`config.mk`:
```
export PLATFORM = asap7
export DESIGN_NAME = exp_result_bcd
export DESIGN_NICKNAME = d
export VERILOG_FILES = /design/src/rtl/exp_result_bcd.sv
export SDC_FILE = /design/constraint.sdc
export NUM_CORES = 1
export LEC_CHECK = 0
export BUFFER_PORTS_ARGS = -buffer_cell BUFx4_ASAP7_75t_R
export CAP_MARGIN = 10
export CELL_PAD_IN_SITES_DETAIL_PLACEMENT = 2
export CELL_PAD_IN_SITES_GLOBAL_PLACEMENT = 2
export CORE_ASPECT_RATIO = 0.7
export CORE_MARGIN = 0.5
export CORE_UTILIZATION = 40
export CORNER = WC
export CTS_CLUSTER_DIAMETER = 8
export CTS_CLUSTER_SIZE = 24
export DETAILED_ROUTE_END_ITERATION = 12
export GPL_TIMING_DRIVEN = 1
export PLACE_DENSITY = 0.83
export SLEW_MARGIN = 40
export SYNTH_ARGS = -nofsm -noshare
export SYNTH_HDL_FRONTEND = slang
export SYNTH_SLANG_ARGS = --single-unit
```
`constraint.sdc`:
```
# times in ps, capacitances in fF
create_clock -name clk -period 1100 [get_ports clk]
set_input_delay 0 -clock clk [delete_from_list [all_inputs] [get_ports clk]]
set_output_delay 0 -clock clk [all_outputs]
set_load 2 [all_outputs]
```
`src/rtl/exp_result_bcd.sv`:
```
// Converts the e^x unit's binary fraction into NDIG BCD digits (multiply-by-10 per cycle)
// and presents it via valid/ready. Define EXP_BCD_ROUND_EN to round the last digit.
module exp_result_bcd #(
    parameter int NDIG = 4,
    parameter int FW   = 16
) (
    input  logic                 clk,
    input  logic                 rst,
    input  logic                 in_done,
    input  logic [1:0]           in_int,
    input  logic [FW-1:0]        in_frac,
    output logic                 busy,
    output logic                 out_valid,
    input  logic                 out_ready,
    output logic [3:0]           bcd_int,
    output logic [4*NDIG-1:0]    bcd_frac,
    output logic                 overrun
);

    localparam int CW = (NDIG < 2) ? 1 : $clog2(NDIG + 1);

    typedef enum logic [1:0] {
        S_IDLE  = 2'd0,
        S_CONV  = 2'd1,
        S_ROUND = 2'd2,
        S_HOLD  = 2'd3
    } state_t;

    state_t              state_q, state_d;
    logic [FW-1:0]       r_frac_q, r_frac_d;
    logic [3:0]          bcd_int_q, bcd_int_d;
    logic [4*NDIG-1:0]   bcd_frac_q, bcd_frac_d;
    logic [CW-1:0]       cnt_q, cnt_d;
    logic                overrun_q, overrun_d;

    logic [FW+3:0]       prod;
    logic [3:0]          digit;
    logic                capture;
    logic                handshake;
`ifdef EXP_BCD_ROUND_EN
    logic [4*NDIG-1:0]   rnd_frac;
    logic                rnd_carry;
`endif

    // Multiply by ten as shift-and-add; the top nibble is the next decimal digit.
    always_comb begin
        prod  = ({4'b0, r_frac_q} << 3) + ({4'b0, r_frac_q} << 1);
        digit = prod[FW+3:FW];
    end

`ifdef EXP_BCD_ROUND_EN
    // Decimal increment of the fraction, rippling from the LSD upward.
    always_comb begin
        rnd_frac  = bcd_frac_q;
        rnd_carry = r_frac_q[FW-1];
        for (int k = 0; k < NDIG; k++) begin
            if (rnd_carry) begin
                if (rnd_frac[4*k +: 4] == 4'd9) begin
                    rnd_frac[4*k +: 4] = 4'd0;
                end else begin
                    rnd_frac[4*k +: 4] = rnd_frac[4*k +: 4] + 4'd1;
                    rnd_carry          = 1'b0;
                end
            end
        end
    end
`endif

    always_comb begin
        state_d    = state_q;
        r_frac_d   = r_frac_q;
        bcd_int_d  = bcd_int_q;
        bcd_frac_d = bcd_frac_q;
        cnt_d      = cnt_q;
        overrun_d  = overrun_q;

        handshake = (state_q == S_HOLD) && out_ready;
        capture   = in_done && ((state_q == S_IDLE) || handshake);

        if (in_done && !capture) begin
            overrun_d = 1'b1;
        end

        case (state_q)
            S_IDLE: ;
            S_CONV: begin
                r_frac_d        = prod[FW-1:0];
                bcd_frac_d      = bcd_frac_q << 4;
                bcd_frac_d[3:0] = digit;
                cnt_d           = cnt_q + 1'b1;
                if (cnt_q == CW'(NDIG - 1)) begin
`ifdef EXP_BCD_ROUND_EN
                    state_d = S_ROUND;
`else
                    state_d = S_HOLD;
`endif
                end
            end
`ifdef EXP_BCD_ROUND_EN
            S_ROUND: begin
                bcd_frac_d = rnd_frac;
                bcd_int_d  = bcd_int_q + {3'b000, rnd_carry};
                state_d    = S_HOLD;
            end
`endif
            S_HOLD: begin
                if (handshake) begin
                    state_d = S_IDLE;
                end
            end
            default: state_d = S_IDLE;
        endcase

        // A capture overrides whatever the current state decided (IDLE or HOLD exit).
        if (capture) begin
            r_frac_d   = in_frac;
            bcd_int_d  = {2'b00, in_int};
            bcd_frac_d = '0;
            cnt_d      = '0;
            state_d    = S_CONV;
        end
    end

    always_ff @(posedge clk or negedge rst) begin
        if (!rst) begin
            state_q    <= S_IDLE;
            r_frac_q   <= '0;
            bcd_int_q  <= '0;
            bcd_frac_q <= '0;
            cnt_q      <= '0;
            overrun_q  <= 1'b0;
        end else begin
            state_q    <= state_d;
            r_frac_q   <= r_frac_d;
            bcd_int_q  <= bcd_int_d;
            bcd_frac_q <= bcd_frac_d;
            cnt_q      <= cnt_d;
            overrun_q  <= overrun_d;
        end
    end

    assign busy      = (state_q != S_IDLE);
    assign out_valid = (state_q == S_HOLD);
    assign bcd_int   = bcd_int_q;
    assign bcd_frac  = bcd_frac_q;
    assign overrun   = overrun_q;

endmodule
```
==> results of run 1 <==
-- per-stage QoR --
step                power [mW]  cells
floorplan                0.263    366
global placement         0.285    445
detailed placement       0.291    449
CTS                      0.311    492
global route             0.324    492
finish                   0.311    492
-- cell families after synthesis --
kind of cell             count (synthesis)  share of synthesized area
AO/OA/AOI/OAI                          103                      0.282
AND/OR/NAND/NOR                         80                      0.161
buffers and inverters                   70                      0.101
flip-flops                              40                      0.342
XOR/XNOR                                26                     0.0950
adder cells (fa/ha/maj)                  5                     0.0164
other                                    2                    0.00197
-- power by group through the flow --
stage	Combinational (mW)	Clock, mW	Sequential, mW
global route	0.214	0.0202	0.0894
detailed placement	0.202	0	0.0884
floorplan	0.191	0	0.0715
finish	0.204	0.0188	0.0877
CTS	0.205	0.0192	0.0874
global placement	0.195	0	0.0893
-- final cells by class --
cell class / instances / area (um2) / share of cell area
clock buffer: 5 / 0.510 / 0.00953
clock inverter: 2 / 0.146 / 0.00272
inverter: 42 / 1.88 / 0.0351
multi-input combinational: 214 / 24.6 / 0.460
sequential: 40 / 15.2 / 0.283
tap: 64 / 1.87 / 0.0349
tie: 42 / 1.84 / 0.0343
timing repair buffer: 83 / 7.52 / 0.141
-- flip-flops by register name (all words and copies together) (netlist names) --
name / flops
bcd_frac: 16
bcd_int: 2
cnt_q: 3
overrun: 1
r_frac_q: 16
state_q: 2
-- worst paths after layout --
kind,end,from,cells past startpoint
worst max-delay path,bcd_frac[1],r_frac_q[2],8
worst min-delay path,r_frac_q[14],in_frac[14],3
worst max register to register,bcd_frac[1],r_frac_q[2],8
worst min register to register,overrun,overrun,1
max in group asynchronous,r_frac_q[15],rst,5
min in group asynchronous,bcd_frac[13],rst,5
-- worst max-delay path: stages, from the launching register on --
cell and delay [ps]:
DFFASRHQNx1 149, NOR2x1 48, FAx1 81, AO211x2 69, AO31x2 40, OA21x2 38, OA21x2 37, XNOR2x1 34
AO32x1 43
-- synthesized netlist by cell type (4+ instances only) --
cell         instances
BUFx6f               4
AO221x1             16
AO22x1               5
OA211x2              4
BUFx3                6
AND2x2              13
AND3x1               6
OAI21x1             15
AO32x1               9
OA21x2               8
MAJx2                4
OR3x1               28
OR2x2                6
BUFx2               17
DFFASRHQNx1         40
INVx1               40
NOR2x1              11
XOR2x2               9
OR4x1                5
AO21x1              32
NAND2x1              9
XNOR2x2             14
-- per-layer routing --
metal  part of all wire  wire [um]
M2                 0.44        471
M3                 0.47        500
M6                    0          0
M7                    0          0
M5                0.023         25
M4                0.065         69
==> impl_metrics.tcl, run 1 <==
set metrics [dict create \
    core_um2 108 \
    path_class "reg -> reg" \
    hold_class "in -> reg" \
    grt_remaining_overflow 0 \
    clock.fmax_ghz 1.76 \
    timing.final.ws_setup_ps 533 \
    final_util 0.495 \
    power_frac_clock 0.061 \
    slew_viol_final 0 \
    wl_um 1070 \
    holdWs_ps 4.60 \
    synthCells 326 \
    p_comb_frac 0.657 \
    cts_buffers 5 \
    power_density_nw_per_um2 5810 \
    synth.top_cells.by_area "DFFASRHQNx1 (34%), AO21x1 (6.3%), OR3x1 (5.5%)" \
    synth_top_area_share 0.342 \
    status "completed" \
    die_area_um2 133 \
    cp-start-kind "flip-flop" \
    crit_fanout 10 \
    netSwitchingPower_mw 0.132 \
    hpwl_um 772 \
    row_count 32 \
    placed_area_um2 50.2 \
    postCtsSetupBuffers 0 \
    hold_viol 0 \
    layout_common_cells "BUFx4 (47), INVx1 (40), DFFASRHQNx1 (40), TIEHIx1 (40), BUFx2 (36)" \
    maxCapViolCount 0 \
    fin_crit_sh 0.516 \
    clk_latency_ps 82 \
    ys_types 38 \
    leakage_nw 532 \
    required_ps 1156 \
    slew_headroom 0.424 \
    syn_area_per_cell_um2 0.136 \
    io_buffers 42 \
    gp_congestion 0.547 \
    yosys.area.top_type "DFFASRHQNx1" \
    clockRootBuffer "BUFx4" \
    rsz0062_at_grt "no" \
    p_sw_frac 0.424 \
    ctsHoldBuffers 36 \
    power_frac_seq 0.282 \
    viasPerCell 7.06 \
    grt_max_degree 41 \
    cts_sinks 40 \
    initial_utilization 0.410 \
    drive_above_1_share 0.374 \
    cts.clk_slew.worst_paths_ps 37 \
    vias 3473 \
    worst_pin_slew_ps 184 \
    finalNetCount 451 \
    grt_pass1_wl_um 1690 \
    drtPass1Iterations 4 \
    ir_worst_vdd_uv 1170 \
    fp.dieW_um 13.6 \
    setup_viol 0 \
    grt.busiest_layer "M2" \
    finClkSkew_ps 4.54 \
    wl_per_cell_um 2.17 \
    antenna_cells 0 \
    p_int_mw 0.178 \
    clock_path_buffers 2 \
    drt_iter0_drc 108 \
    m4_usage 0.0199 \
    grt_usage 0.102 \
    seq_area_frac_synth 0.342 \
    min_period_ps 567 \
    setup-tns-final_ps 0 \
    fin_area_um2 53.5 \
    final.fill_count 741 \
    crit_path_end_kind "flip-flop" \
    synthesis.area_um2 44.4 \
    cts_tree "built" \
    crit_arrival_ps 623 \
    first_global_vias 3404 \
    ys_ff_latch 40 \
    async_flop_share 1.00 \
    synth_ff_type "DFFASRHQNx1" \
    drc 0 \
    grtUsagem3 0.193 \
    grt_use_m2 0.262 \
    layout_commonest_cell "BUFx4" \
    regToRegSetupSlack_ps 533 \
    areaGrowthSynthToFinish_pct 20.7 \
    htreeDepth 2 \
    ios 45 \
    ys_warn_count 1 \
    dieHeight_um 9.81 \
    ant_nets 0 \
    place_ws_ps 534 \
]
(Power assumes the default switching activity.)
==> run 2, diff against run 1 <==
--- a/config.mk
+++ b/config.mk
@@ -11,13 +11,13 @@
 export CELL_PAD_IN_SITES_GLOBAL_PLACEMENT = 2
 export CORE_ASPECT_RATIO = 0.7
 export CORE_MARGIN = 0.5
-export CORE_UTILIZATION = 40
+export CORE_UTILIZATION = 39
 export CORNER = WC
 export CTS_CLUSTER_DIAMETER = 8
 export CTS_CLUSTER_SIZE = 24
 export DETAILED_ROUTE_END_ITERATION = 12
 export GPL_TIMING_DRIVEN = 1
-export PLACE_DENSITY = 0.83
+export PLACE_DENSITY = 0.81
 export SLEW_MARGIN = 40
 export SYNTH_ARGS = -nofsm -noshare
 export SYNTH_HDL_FRONTEND = slang
==> constraint.sdc (replaced) <==
# times in ps, capacitances in fF
create_clock -name clk -period 580 [get_ports clk]
set_input_delay 0 -clock clk [delete_from_list [all_inputs] [get_ports clk]]
set_output_delay 0 -clock clk [all_outputs]
set_load 2 [all_outputs]
==> impl_metrics.tcl, run 2 (synthesis gave the netlist of run 1 again) <==
set metrics [dict create \
    r2r_start "r_frac_q[1]" \
    clock_path_buffers 2 \
    clk_latency_ps 85 \
    regToRegSetupSlack_ps 52 \
    wl_per_cell_um 2.19 \
    layout_common_cells "BUFx4 (47), BUFx2 (47), INVx1 (40), DFFASRHQNx1 (40), TIEHIx1 (40)" \
    critPathSlowestCell "DFFASRHQNx1" \
    first_global_vias 3424 \
    cp-endpoint "r_frac_q[11]" \
    cts_buffers 5 \
    crit_fanout 5 \
    cts.clk_slew.worst_paths_ps 43 \
    ios 45 \
    hold_viol 0 \
    maxCapViolCount 0 \
    worstRegToRegCells 8 \
    hold_class "in -> reg" \
    htreeDepth 2 \
    gp_congestion 0.541 \
    fin_area_um2 54.4 \
    fin_crit_sh 0.911 \
    status "completed" \
    worst_pin_slew_ps 181 \
    drt_iter0_drc 124 \
    slew_viol_final 0 \
    clockRootBuffer "BUFx4" \
    path_class "reg -> reg" \
    cp-start-kind "flip-flop" \
    placed_area_um2 50.6 \
    drtPass1Iterations 3 \
    r2r-end "r_frac_q[11]" \
    critPathMaxStageDelay_ps 120 \
    ir_worst_vdd_uv 2390 \
    power_density_nw_per_um2 11100 \
    crit_path_end_kind "flip-flop" \
    crit_top_cell "AO21x1" \
    grt_usage 0.101 \
    antenna_cells 0 \
    setup-tns-final_ps 0 \
    cp_cell_sequence "INVx1 -> FAx1 -> OR4x1 -> AO21x1 -> AO21x1 -> OA21x2 -> XOR2x2 -> AO221x1" \
    place_inst 457 \
    crit_arrival_ps 587 \
    areaGrowthSynthToFinish_pct 22.7 \
    startpoint "r_frac_q[1]" \
    grtUsagem3 0.201 \
    grt_pass1_wl_um 1740 \
    wl_um 1110 \
    grt_use_m2 0.244 \
    rsz0062_at_grt "no" \
    core_um2 110 \
    cts_tree "built" \
    final_util 0.497 \
    initial_utilization 0.405 \
    finalNetCount 462 \
    ant_nets 0 \
    drc 0 \
    drive_above_1_share 0.391 \
    finalNonFillerCells 504 \
    fp.dieW_um 13.7 \
    io_buffers 42 \
    dieHeight_um 9.92 \
    hpwl_um 780 \
    grt_max_degree 41 \
    viasPerCell 7.20 \
    slew_headroom 0.435 \
    grt.busiest_layer "M2" \
    finClkSkew_ps 6.29 \
    grt_remaining_overflow 0 \
    postCtsSetupBuffers 0 \
    m4_usage 0.0271 \
    leakage_nw 542 \
    clock.fmax_ghz 1.89 \
    ctsHoldBuffers 37 \
    required_ps 639 \
    min_period_ps 528 \
    vias 3627 \
    cts_sinks 40 \
    row_count 32 \
    die_area_um2 136 \
    setup_viol 0 \
]
## run 2: cell count changes in the layout (fill, tap and decap cells not counted), sizes merged
cell | previous run | this run
BUF | 88 | 100
## run 2: worst max-delay path: cells and delay by family (launching register included)
kind | cells | cell delay, ps
compound gates | 4 | 145
xor+xnor | 1 | 48
fa+ha+maj | 1 | 66
buf+inv | 1 | 47
flops | 1 | 120
simple gates | 1 | 77
## run 2: per-layer routing
metal | up-vias | wire length (um)
M7 | - | 0
M6 | 0 | 0
M5 | 0 | 18
M4 | 34 | 90
M3 | 197 | 540
M2 | 2086 | 455
M1 | 1310 | -
## run 2: layout make-up
class,count,area [um2]
Clock buffer,6,0.714
Multi-Input combinational cell,214,24.6
Timing Repair Buffer,94,8.21
Tap cell,64,1.87
Tie cell,42,1.84
Inverter,42,1.88
Fill cell,737,55.2
Sequential cell,40,15.2
Clock inverter,2,0.160
## run 2: power breakdown
group / internal, mW / switching (mW)
Sequential: 0.108 / 0.0476
Clock: 0.0192 / 0.0248
Combinational: 0.221 / 0.183
## run 2: worst min path at each step
stage / start / to / slack, ps / cells after the start
finish: out_ready / state_q[1] / 3 / 5
global placement: rst / bcd_frac[13] / 41 / 1
global route: out_ready / overrun / 1 / 5
CTS: out_ready / overrun / 3 / 5
floorplan: rst / bcd_frac[0] / -28 / 0
detailed placement: rst / bcd_frac[13] / 41 / 1
## run 2: per-stage QoR
stage	total power, mW	hold slack [ps]	worst slack (ps)
finish	0.605	3.38	51.8
global route	0.628	1.17	35.9
CTS	0.602	2.77	50.6
detailed placement	0.555	41.3	54.0
global placement	0.547	40.6	62.0
floorplan	0.498	-28.2	67.7
==> run 3, diff against run 2 <==
--- a/config.mk
+++ b/config.mk
@@ -5,7 +5,7 @@
 export SDC_FILE = /design/constraint.sdc
 export NUM_CORES = 1
 export LEC_CHECK = 0
-export BUFFER_PORTS_ARGS = -buffer_cell BUFx4_ASAP7_75t_R
+export BUFFER_PORTS_ARGS = -buffer_cell BUFx2_ASAP7_75t_R
 export CAP_MARGIN = 10
 export CELL_PAD_IN_SITES_DETAIL_PLACEMENT = 2
 export CELL_PAD_IN_SITES_GLOBAL_PLACEMENT = 2
==> constraint.sdc (replaced) <==
# times in ps, capacitances in fF
create_clock -name clk -period 575 [get_ports clk]
set_input_delay 0 -clock clk [delete_from_list [all_inputs] [get_ports clk]]
set_output_delay 0 -clock clk [all_outputs]
set_load 2 [all_outputs]
==> impl_metrics.tcl, run 3 (synthesis gave the netlist of run 1 again) <==
set metrics [dict create \
    finClkSkew_ps 5.47 \
    cts_tree "built" \
    crit_path_end_kind "flip-flop" \
    worstRegToRegCells 8 \
    dieHeight_um 9.92 \
    netSwitchingPower_mw 0.258 \
    htreeDepth 2 \
    place_inst 460 \
    cp_cell_sequence "INVx1 -> FAx1 -> OR4x1 -> AO21x1 -> AO21x1 -> OA21x2 -> XOR2x2 -> AO221x1" \
    p_sw_frac 0.426 \
    setup_viol 0 \
    wl_um 1150 \
    cts_sinks 40 \
    clk_latency_ps 83 \
    cts_buffers 5 \
    crit_top_cell "AO21x1" \
    fp.dieW_um 13.7 \
    ant_nets 0 \
    critPathBufInv 1 \
    hold_class "in -> reg" \
    ios 45 \
    gp_congestion 0.548 \
    wl_per_cell_um 2.24 \
    grt_max_degree 29 \
    crit_fanout 5 \
    cts.clk_slew.worst_paths_ps 39 \
    cp-start-kind "flip-flop" \
    clockRootBuffer "BUFx4" \
    clock_path_buffers 2 \
    regToRegSetupSlack_ps 45 \
    antenna_cells 0 \
    cp_top_family "compound AO/OA/AOI/OAI gates" \
    ir_worst_vdd_uv 2190 \
    drt_iter0_drc 120 \
    finalNetCount 471 \
    p_int_mw 0.347 \
    power_density_nw_per_um2 11200 \
    p_comb_frac 0.664 \
    slew_headroom 0.437 \
    layout_commonest_cell "BUFx2" \
    maxCapViolCount 0 \
    required_ps 632 \
    hpwl_um 804 \
    initial_utilization 0.405 \
    post_cts_resized 0 \
    hold_viol 0 \
    clock.fmax_ghz 1.89 \
    first_global_vias 3336 \
    viasPerCell 7.09 \
    drive_above_1_share 0.403 \
    grt_remaining_overflow 0 \
    power_frac_seq 0.261 \
    r2r_start "r_frac_q[1]" \
    fin_crit_sh 0.922 \
    drtPass1Iterations 4 \
    r2r-end "r_frac_q[11]" \
    min_period_ps 530 \
    worstHoldPathCells 4 \
    slew_viol_final 0 \
    critPathSlowestCell "DFFASRHQNx1" \
    die_area_um2 136 \
    vias 3636 \
    postCtsSetupBuffers 0 \
    grt_pass1_wl_um 1750 \
    setup-tns-final_ps 0 \
    status "completed" \
    crit_arrival_ps 587 \
    critPathMaxStageDelay_ps 121 \
    whs_endpoint "r_frac_q[12]" \
    grt_usage 0.102 \
    hp-start "in_frac[12]" \
    worst_pin_slew_ps 180 \
    fin_area_um2 53.9 \
    drc 0 \
    finalNonFillerCells 513 \
    core_um2 110 \
    rsz0062_at_grt "no" \
    leakage_nw 516 \
    power_frac_clock 0.074 \
    startpoint "r_frac_q[1]" \
    layout_common_cells "BUFx2 (99), INVx1 (40), DFFASRHQNx1 (40), TIEHIx1 (40), AO21x1 (32)" \
    areaGrowthSynthToFinish_pct 21.5 \
    row_count 32 \
    io_buffers 42 \
    path_class "reg -> reg" \
    placed_area_um2 49.6 \
]
-- run 3: area by class of cell --
type                       count  area, um2
sequential                    40       15.2
clock inverter                 1     0.0729
fill                         768       55.8
timing repair buffer         103       7.60
inverter                      42       1.88
tap                           64       1.87
tie                           42       1.84
clock buffer                   7      0.860
multi-input combinational    214       24.6
-- run 3: worst max path at each step --
stage,to,slack [ps],cells past startpoint
floorplan,bcd_frac[1],63,10
global placement,r_frac_q[11],58,8
detailed placement,r_frac_q[11],53,8
CTS,r_frac_q[11],44,8
global route,r_frac_q[11],31,8
finish,r_frac_q[11],45,8
-- run 3: timing repair --
| item | CTS | global route |
|---|---|---|
| hold buffers | 43 | 0 |
| endpoints found under the hold margin | 37 | 0 |
| endpoints found under the setup margin | 0 | 0 |
-- run 3: per-stage QoR --
step	hold slack [ps]	worst slack, ps	total power [mW]	utilization
after floorplan	-28.2	62.7	0.502	-
after global placement	24.1	57.7	0.545	0.453
after detailed placement	24.7	52.7	0.551	0.453
after CTS	2.20	44.1	0.603	0.490
after global routing	2.87	31.2	0.629	0.491
final	2.69	45.1	0.606	0.491
-- run 3: worst reg2reg max path: stages, from the launching register on --
cell	delay [ps]
DFFASRHQNx1	121
INVx1	47
FAx1	66
OR4x1	78
AO21x1	36
AO21x1	35
OA21x2	39
XOR2x2	48
AO221x1	34
-- run 3: layer usage --
metal / vias up / GRT usage / wire length (um)
M7: - / 0 / 0
M6: 0 / 0 / 0
M5: 0 / 0.0215 / 27
M4: 38 / 0.0250 / 82
M3: 188 / 0.194 / 539
M2: 2083 / 0.257 / 499
M1: 1327 / - / -
-- run 3: power groups by stage --
stage	sequential (mW)	combinational [mW]	clock (mW)
6_report	0.158	0.403	0.0451
5_1_grt	0.161	0.420	0.0476
4_1_cts	0.158	0.399	0.0459
3_5_place_dp	0.159	0.392	0
3_3_place_gp	0.158	0.386	0
2_1_floorplan	0.137	0.366	0
